**src/rtl/dispense_cmd_tx.sv**
```systemverilog
// dispense_cmd_tx
//   Drives a motion-state / amount command bus toward a candy dispenser and,
//   for dispense commands, runs a flag/acknowledge handshake:
//     bus set -> hold SETUP_CYCLES -> raise candyflag -> wait ack -> drop flag
//     -> wait ack release -> done.
//   Every wait state is bounded by TIMEOUT_CYCLES; a timeout parks the bus at
//   stop (000 / 00) and reports an error code on status_o.
//
// Ports
//   clk, rst       : clock (rising edge), synchronous active-high reset
//   cmd_valid/ready: command handshake (accepted when both are 1)
//   cmd_state      : motion state code, cmd_amount: amount code,
//   cmd_dispense   : 1 = dispense (flag/handshake), 0 = motion-only
//   handshake_i    : asynchronous acknowledge from the dispenser
//   teststate_o    : registered motion-state bus
//   amount_o       : registered amount bus
//   candyflag_o    : registered dispense request
//   done_o         : one-cycle completion pulse
//   status_o       : 00 ok, 01 ack timeout, 10 release timeout, 11 bad amount
//   busy_o         : FSM not idle
module dispense_cmd_tx #(
    parameter int unsigned SETUP_CYCLES   = 4,
    parameter int unsigned TIMEOUT_CYCLES = 2080000
) (
    input  logic       clk,
    input  logic       rst,
    input  logic       cmd_valid,
    output logic       cmd_ready,
    input  logic [2:0] cmd_state,
    input  logic [1:0] cmd_amount,
    input  logic       cmd_dispense,
    input  logic       handshake_i,
    output logic [2:0] teststate_o,
    output logic [1:0] amount_o,
    output logic       candyflag_o,
    output logic       done_o,
    output logic [1:0] status_o,
    output logic       busy_o
);

    // The counter also times the setup hold, so it must cover SETUP_CYCLES
    // should that ever exceed TIMEOUT_CYCLES; normally TIMEOUT dominates.
    localparam int unsigned CNT_MAX = (TIMEOUT_CYCLES > SETUP_CYCLES) ?
                                      TIMEOUT_CYCLES : SETUP_CYCLES;
    localparam int unsigned CW      = $clog2(CNT_MAX + 1);

    localparam logic [CW-1:0] SETUP_LIM = CW'(SETUP_CYCLES);
    localparam logic [CW-1:0] TO_LIM    = CW'(TIMEOUT_CYCLES - 1);
    localparam logic [CW-1:0] CNT_SAT   = CW'(CNT_MAX);

    localparam logic [1:0] ST_OK      = 2'b00;
    localparam logic [1:0] ST_ACK_TO  = 2'b01;
    localparam logic [1:0] ST_REL_TO  = 2'b10;
    localparam logic [1:0] ST_BAD_AMT = 2'b11;

    typedef enum logic [1:0] {IDLE, SETUP, WAIT_ACK, WAIT_REL} state_t;

    state_t        state_q, state_d;
    logic [CW-1:0] cnt_q, cnt_d, cnt_inc;
    logic [2:0]    teststate_q, teststate_d;
    logic [1:0]    amount_q, amount_d;
    logic          candyflag_q, candyflag_d;
    logic          done_q, done_d;
    logic [1:0]    status_q, status_d;
    logic          dispense_q, dispense_d;
    logic          sync1_q, sync1_d;
    logic          sync_ack_q, sync_ack_d;

    assign cmd_ready   = (state_q == IDLE) && !rst;
    assign busy_o      = (state_q != IDLE);
    assign teststate_o = teststate_q;
    assign amount_o    = amount_q;
    assign candyflag_o = candyflag_q;
    assign done_o      = done_q;
    assign status_o    = status_q;

    always_comb begin
        sync1_d     = handshake_i;
        sync_ack_d  = sync1_q;
        state_d     = state_q;
        cnt_d       = cnt_q;
        teststate_d = teststate_q;
        amount_d    = amount_q;
        candyflag_d = candyflag_q;
        done_d      = 1'b0;
        status_d    = status_q;
        dispense_d  = dispense_q;
        cnt_inc     = (cnt_q == CNT_SAT) ? cnt_q : cnt_q + 1'b1;

        case (state_q)
            IDLE: begin
                if (cmd_valid && cmd_ready) begin
                    if (cmd_dispense && (cmd_amount == 2'b11)) begin
                        // Rejected in place: bus untouched, stay idle.
                        done_d   = 1'b1;
                        status_d = ST_BAD_AMT;
                    end else begin
                        teststate_d = cmd_state;
                        amount_d    = cmd_amount;
                        dispense_d  = cmd_dispense;
                        cnt_d       = '0;
                        state_d     = SETUP;
                    end
                end
            end
            SETUP: begin
                if (sync_ack_q && (cnt_q >= TO_LIM)) begin
                    // Ack never released since before the command: give up
                    // without ever raising the flag.
                    state_d     = IDLE;
                    done_d      = 1'b1;
                    status_d    = ST_REL_TO;
                    teststate_d = '0;
                    amount_d    = '0;
                end else if (!sync_ack_q && (cnt_q >= SETUP_LIM)) begin
                    if (dispense_q) begin
                        state_d     = WAIT_ACK;
                        candyflag_d = 1'b1;
                        cnt_d       = '0;
                    end else begin
                        state_d  = IDLE;
                        done_d   = 1'b1;
                        status_d = ST_OK;
                    end
                end else begin
                    cnt_d = cnt_inc;
                end
            end
            WAIT_ACK: begin
                if (sync_ack_q) begin
                    candyflag_d = 1'b0;
                    state_d     = WAIT_REL;
                    cnt_d       = '0;
                end else if (cnt_q >= TO_LIM) begin
                    candyflag_d = 1'b0;
                    teststate_d = '0;
                    amount_d    = '0;
                    state_d     = IDLE;
                    done_d      = 1'b1;
                    status_d    = ST_ACK_TO;
                end else begin
                    cnt_d = cnt_inc;
                end
            end
            WAIT_REL: begin
                if (!sync_ack_q) begin
                    state_d  = IDLE;
                    done_d   = 1'b1;
                    status_d = ST_OK;
                end else if (cnt_q >= TO_LIM) begin
                    teststate_d = '0;
                    amount_d    = '0;
                    state_d     = IDLE;
                    done_d      = 1'b1;
                    status_d    = ST_REL_TO;
                end else begin
                    cnt_d = cnt_inc;
                end
            end
            default: state_d = IDLE;
        endcase
    end

    always_ff @(posedge clk) begin
        if (rst) begin
            state_q     <= IDLE;
            cnt_q       <= '0;
            teststate_q <= '0;
            amount_q    <= '0;
            candyflag_q <= 1'b0;
            done_q      <= 1'b0;
            status_q    <= '0;
            dispense_q  <= 1'b0;
            sync1_q     <= 1'b0;
            sync_ack_q  <= 1'b0;
        end else begin
            state_q     <= state_d;
            cnt_q       <= cnt_d;
            teststate_q <= teststate_d;
            amount_q    <= amount_d;
            candyflag_q <= candyflag_d;
            done_q      <= done_d;
            status_q    <= status_d;
            dispense_q  <= dispense_d;
            sync1_q     <= sync1_d;
            sync_ack_q  <= sync_ack_d;
        end
    end

endmodule

```
**config.mk**
```make
export PLATFORM = ihp-sg13g2
export DESIGN_NAME = dispense_cmd_tx
export DESIGN_NICKNAME = d
export VERILOG_FILES = /design/src/rtl/dispense_cmd_tx.sv
export SDC_FILE = /design/constraint.sdc
export NUM_CORES = 1
export LEC_CHECK = 0
export BUFFER_PORTS_ARGS = -buffer_cell sg13g2_buf_2
export CORE_MARGIN = 25
export CORE_UTILIZATION = 52
export DETAILED_ROUTE_END_ITERATION = 16
export PLACE_DENSITY = 0.75
export REMOVE_ABC_BUFFERS = 1
export SLEW_MARGIN = 5
export SYNTH_ARGS = -nofsm -noshare
export SYNTH_HDL_FRONTEND = slang
export SYNTH_SLANG_ARGS = --single-unit
```
**constraint.sdc**
```tcl
create_clock -name clk -period 1.5 [get_ports clk]
set_clock_uncertainty 0.05 [all_clocks]
set_input_delay 0.3 -clock clk [delete_from_list [all_inputs] [get_ports clk]]
set_output_delay 0.3 -clock clk [all_outputs]
set_load 0.02 [all_outputs]
```
==> results of run 1 <==
-- final cells by class --
class                           count  area, um^2
Clock buffer                        9       130.6
Clock inverter                      5       27.22
Fill cell                         421        2656
Inverter                           13       72.58
Multi-Input combinational cell    231        2308
Sequential cell                    35        1722
Tie cell                           35       254.0
Timing Repair Buffer               65       549.8
-- state kept, by name, summed over array words and instances (netlist names) --
signal,flops
amount_o,2
candyflag_o,1
cnt_q,21
dispense_q,1
done_o,1
state_q,2
status_o,2
sync1_q,1
sync_ack_q,1
teststate_o,3
-- worst paths after layout --
check / endpoint / slack (ps) / cells after the start
setup / recovery: status_o[1] / 80 / 7
hold / removal: sync1_q / 180 / 2
setup reg to reg: status_o[1] / 80 / 7
hold reg to reg: sync_ack_q / 210 / 1
-- repair_timing --
item / 4_1_cts / 5_1_grt
pin swaps: 0 / 3
setup endpoints to repair: 3 / 28
gates cloned: 0 / 0
gates resized for setup: 2 / 15
setup buffers: 0 / 4
-- layout by cell type (no fill, tap or decap), types with 4 or more instances in the layout --
master / count
tiehi: 35
buf_1: 34
o21ai_1: 32
a21oi_1: 31
dfrbpq_1: 31
buf_2: 27
nand3_1: 25
nor2_1: 24
nand2_1: 22
inv_1: 17
nor3_1: 13
buf_4: 13
and2_1: 12
nand4_1: 10
nor2b_1: 8
nor4_2: 7
a21o_1: 7
and3_1: 6
nor3_2: 5
dfrbpq_2: 4
-- per-layer routing --
| layer | vias up | track usage, % | wire length, um |
|---|---|---|---|
| Metal1 | 1242 | - | - |
| Metal2 | 1048 | 15.33 | 4054 |
| Metal3 | 87 | 9.217 | 3742 |
| Metal4 | 5 | 0 | 478 |
| Metal5 | - | 0 | 68 |
-- through the flow --
stage | worst slack [ps] | cells
2_1_floorplan | -31.25 | 314
3_3_place_gp | 38.38 | 375
3_5_place_dp | 20.94 | 375
4_1_cts | 10.03 | 389
5_1_grt | -31.14 | 393
6_report | 78.87 | 393
-- cells by family (layout without fill, tap and decap cells) --
logic type / Yosys count / count (layout) / share of synthesized area (%)
AO/OA/AOI/OAI: 80 / 80 / 18.96
buffers and inverters: 24 / 92 / 5.382
flip-flops: 35 / 35 / 41.02
multiplexers: 2 / 2 / 0.9115
other: 1 / 35 / 0.1736
AND/OR/NAND/NOR: 149 / 149 / 33.55
-- worst reg2reg max path, delay by kind of cell, from the launching register on --
family / cells / stage delay (ps)
and+or+nand+nor: 3 / 470
DFF: 1 / 210
muxes: 1 / 190
AOI/OAI and AO/OA: 2 / 270
buffers and inverters: 1 / 110
-- power by group --
part / internal [uW] / switching [uW]
logic: 73.3 / 124
registers: 1280 / 7.11
clock network: 230 / 231
total: 1590 / 362
==> summary.txt, run 1 <==
Critical path
  – Max stage delay on crit path: 210 ps
  – Worst path buffer plus inverter count: 1
  – Crit. Startpoint: cnt_q[15]
  – Crit path max fanout: 6
  – Worst Path Arrival: 1470 ps
  – CP Capture Type: register
  – Worst path cell trace: nor4_2 -> buf_1 -> nand3_1 -> nor2_1 -> o21ai_1 -> o21ai_1 -> mux2_1
  – Startpoint Class: register
  – CP max-delay cell: dfrbpq_2
  – WS Path Type: register to register
  – Top delay family on crit path: simple AND/OR/NAND/NOR gates
  – Critical Path RT: 1550 ps
  – Worst r2r src: cnt_q[15]
  – Most used cell, CP: o21ai_1

GRT
  – Initial antenna violation count: 0
  – First-pass GRT wire length: 13,440 um
  – Largest net degree at the start of global routing: 9
  – Vias in the first global route: 2,269
  – Total global-route track usage: 5.962%
  – Gr ovfl total: 0

Run
  – Maxcap violations: 0

Status
  – Status: complete, no violations

Placed design
  – Post-DP HPWL: 6465 um
  – IO buf count: 20
  – Placer Congestion: 0.5227
  – Cell Area, Placed: 4783 um^2

Floorplanning
  – Initial Util: 54.15%
  – Die Y: 139.7 um
  – Tapcell count: 0
  – Die area: 19,500 um^2
  – Die X: 139.7 um
  – Core area: 7720 um^2
  – # IOs: 21
  – # rows: 23

Yosys
  – Synth Flop Type: dfrbpq_1
  – Most common library cells after synthesis: dfrbpq_1 (35), o21ai_1 (32), a21oi_1 (31)
  – Synth Cell Area: 4180 um^2
  – Yosys cell types: 35
  – Count leader, synth: dfrbpq_1
  – Synthesized instance count: 291
  – Area fraction of the dominant cell type after synthesis: 41.02%
  – Synth area leaders: dfrbpq_1 (41%), o21ai_1 (6.9%), a21oi_1 (6.7%)
  – Warnings from Yosys: 1
  – Sequential share of the synthesized area: 41.02%
  – Synth Area per Inst: 14.37 um^2
  – FF+latch count, synth: 35
  – Yosys top cell by area: dfrbpq_1

Drt
  – Via count: 2,382
  – Initial DRC Count: 180
  – DRC viols: 0
  – Drt total wl: 8344 um
  – Routed len/inst: 21.23 um
  – Vias per Instance: 6.061
  – Post-DRT Antenna Nets: 0
  – First drt pass iteration count: 4

Finish
  – Nets: 400
  – Post-Layout Inst Area: 5064 um^2
  – Final core occ: 65.59%
  – # diodes: 0
  – Area grow syn2layout: 21.14%
  – Proportion of layout cells with a drive suffix above 1: 17.05%

Timing
  – RSZ-0062 raised after global routing: yes
  – Worst hold slack: 179.4 ps
  – Endpoints failing setup: 0
  – Final hold vios: 0
  – Fin crit share: 94.74%
  – Pins over their fanout limit: 0
  – Slew margin rel.: 89.25%
  – Fin Setup TNS: 0 ps
  – Final max-slew violation count: 0
  – Fmax: 703.7 MHz
  – Fin crit period: 1421 ps
  – Measured slew at the worst slew-check pin: 269.5 ps

Min path
  – Hold_sp: handshake_i
  – Hold WC Path Type: input pin to register

Clock tree
  – TritonCTS clock tree: done
  – Later-pin clock latency in the skew report: 220 ps
  – Clock transition at the registers of the reported paths: 40 ps
  – Root buf cell: buf_4
  – Clk buf depth: 2
  – CTS Hold Bufs: 0
  – Clock sinks: 35
  – Inserted Clock Buffers: 9
  – H-tree level count: 3

Pwr
  – VDD IR-drop max: 0.005643 V
  – Pwr Density: 384.9 nW/um^2
  – Post-layout total power: 1949 uW
  – Leakage: 0.1830 uW
(Power assumes the default switching activity.)
==> run 2, diff against run 1 <==
Settings changed: PLACE_DENSITY 0.75 to 0.72, RECOVER_POWER from default to 25.
Clock period 1.5 ns to 1.62 ns, I/O delays scaled along.
==> run 2 against run 1 <==
  * Routed wire length shrank 6.9%
  * Utilization decreased by 2.4 points
  * Clock power shrank 9.1%
  * Critical endpoint is now teststate_o[1]
  * Highest routed layer is now Metal4
==> summary.txt, run 2 (synthesis gave the netlist of run 1 again) <==
Floorplanning
  – Tapcell count: 0 (unchanged)
  – Initial Util: 54.15% (unchanged)
  – # IOs: 21 (unchanged)
  – # rows: 23 (unchanged)
  – Die area: 19,500 um^2 (unchanged)
  – Die X: 139.7 um (unchanged)
  – Core area: 7720 um^2 (unchanged)
  – Die Y: 139.7 um (unchanged)

Critical path
  – Max stage delay on crit path: 220 ps (was 210 ps)
  – CP max-delay cell: dfrbpq_1 (was dfrbpq_2)
  – WS Path Type: register to register (unchanged)
  – Worst path buffer plus inverter count: 2 (was 1)
  – Critical Path RT: 1660 ps (was 1550 ps)
  – Startpoint Class: register (unchanged)
  – Top delay family on crit path: simple AND/OR/NAND/NOR gates (unchanged)
  – Worst Path Arrival: 1530 ps (was 1470 ps)
  – Worst path cell trace: nand4_1 -> buf_2 -> nor2_1 -> nand4_1 -> a21oi_2 -> buf_2 -> nand3_1 -> o21ai_1 (was nor4_2 -> buf_1 -> nand3_1 -> nor2_1 -> o21ai_1 -> o21ai_1 -> mux2_1)
  – Worst r2r src: cnt_q[16] (was cnt_q[15])
  – Crit. Startpoint: cnt_q[16] (was cnt_q[15])
  – CP Capture Type: register (unchanged)
  – Crit path max fanout: 8 (was 6)

Timing
  – Fin crit share: 91.63% (was 94.74%)
  – Fin Setup TNS: 0 ps (unchanged)
  – Pins over their fanout limit: 0 (unchanged)
  – Crit path setup slack, layout: 135.6 ps (was 78.87 ps)
  – Final hold vios: 0 (unchanged)
  – Fmax: 673.7 MHz (was 703.7 MHz)
  – Fin crit period: 1484 ps (was 1421 ps)
  – Slew margin rel.: 87.96% (was 89.25%)
  – Measured slew at the worst slew-check pin: 302.0 ps (was 269.5 ps)
  – Worst hold slack: 200.6 ps (was 179.4 ps)
  – Final max-slew violation count: 0 (unchanged)
  – Endpoints failing setup: 0 (unchanged)

Drt
  – Wire length on Metal2: 3999 um (was 4054 um)
  – Vias per Instance: 6.095 (was 6.061)
  – Metal4 WL: 222 um (was 478 um)
  – Post-DRT Antenna Nets: 0 (unchanged)
  – Drt total wl: 7769 um (was 8344 um)
  – Routed len/inst: 20.61 um (was 21.23 um)
  – Initial DRC Count: 150 (was 180)
  – DRC viols: 0 (unchanged)
  – Metal3 WL post-DR: 3547 um (was 3742 um)
  – Via count: 2,298 (was 2,382)
  – First drt pass iteration count: 4 (unchanged)

Finish
  – Largest register FFs: 21 (unchanged)
  – Largest Register: cnt_q (unchanged)
  – Area grow syn2layout: 16.62% (was 21.14%)
  – Nets: 384 (was 400)
  – # diodes: 0 (unchanged)
  – Commonest non-fill, non-tap cells in the layout: dfrbpq_1 (35), tiehi (35), o21ai_1 (32), a21oi_1 (31), buf_1 (31) (was tiehi (35), buf_1 (34), o21ai_1 (32), a21oi_1 (31), dfrbpq_1 (31))
  – Proportion of layout cells with a drive suffix above 1: 12.20% (was 17.05%)
  – Post-Layout Inst Area: 4875 um^2 (was 5064 um^2)

Clock tree
  – Inserted Clock Buffers: 9 (unchanged)
  – Root buf cell: buf_4 (unchanged)
  – Clock sinks: 35 (unchanged)
  – Later-pin clock latency in the skew report: 220 ps (about the same)
  – Clock transition at the registers of the reported paths: 40 ps (about the same)
  – CTS Hold Bufs: 0 (unchanged)
  – Clk buf depth: 2 (unchanged)
  – TritonCTS clock tree: done (unchanged)
  – H-tree level count: 3 (unchanged)

GRT
  – Vias in the first global route: 2,217 (was 2,269)
  – Largest net degree at the start of global routing: 9 (unchanged)
  – First-pass GRT wire length: 12,870 um (was 13,440 um)
  – Total global-route track usage: 5.660% (was 5.962%)
  – Initial antenna violation count: 0 (unchanged)
  – Gr ovfl total: 0 (unchanged)

Placed design
  – Cell Area, Placed: 4679 um^2 (was 4783 um^2)
  – Post-DP HPWL: 6124 um (was 6465 um)
  – Place WS: 102.7 ps (was 20.94 ps)
  – Placer Congestion: 0.4916 (was 0.5227)
  – IO buf count: 20 (unchanged)

Status
  – Status: complete, no violations (unchanged)

Pwr
  – Pwr Density: 365.1 nW/um^2 (was 384.9 nW/um^2)
  – Leakage: 0.1958 uW (was 0.1830 uW)
  – VDD IR-drop max: 0.004804 V (was 0.005643 V)

Min path
  – Hold WC Path Type: input pin to register (unchanged)
  – Hold_sp: handshake_i (unchanged)

Run
  – Maxcap violations: 0 (unchanged)
-- run 2: path summary, 6_finish.rpt --
path                    endpoint  slack [ps]  cells after the start
hold reg to reg       sync_ack_q         210                      1
setup / recovery  teststate_o[1]         140                      8
setup reg to reg  teststate_o[1]         140                      8
hold / removal           sync1_q         200                      2
-- run 2: final cells by class --
cell class	count	area, um^2
clock inverter	5	27.22
multi-input combinational	231	2277
timing repair buffer	49	399.2
tie	35	254.0
fill	419	2845
sequential	35	1715
inverter	13	72.58
clock buffer	9	130.6
-- run 2: metal layers --
layer   vias to the layer above  share of wire (%)  global-route usage (%)
Metal3                       46                 46                   8.965
Metal2                     1044                 51                   14.28
Metal1                     1208                  -                       -
Metal4                        0                2.9                       0
Metal5                        -                  0                       0
-- run 2: report_power, final --
part	internal, uW	switching (uW)	total [uW]
logic	56.7	109	166
clock network	213	205	418
registers	1190	7.56	1200
total	1460	322	1780
-- run 2: what timing repair did --
item,4_1_cts,5_1_grt
resized for setup,0,5
endpoints found under the setup margin,0,14
setup buffers,0,1
-- run 2: metrics by stage --
stage | util [%] | total power [uW] | instances
after global placement | 60.61 | 1376 | 362
after global routing | 63.15 | 1861 | 377
after floorplan | - | 1306 | 314
final | 63.15 | 1780 | 377
after CTS | 62.66 | 1794 | 376
after detailed placement | 60.61 | 1376 | 362
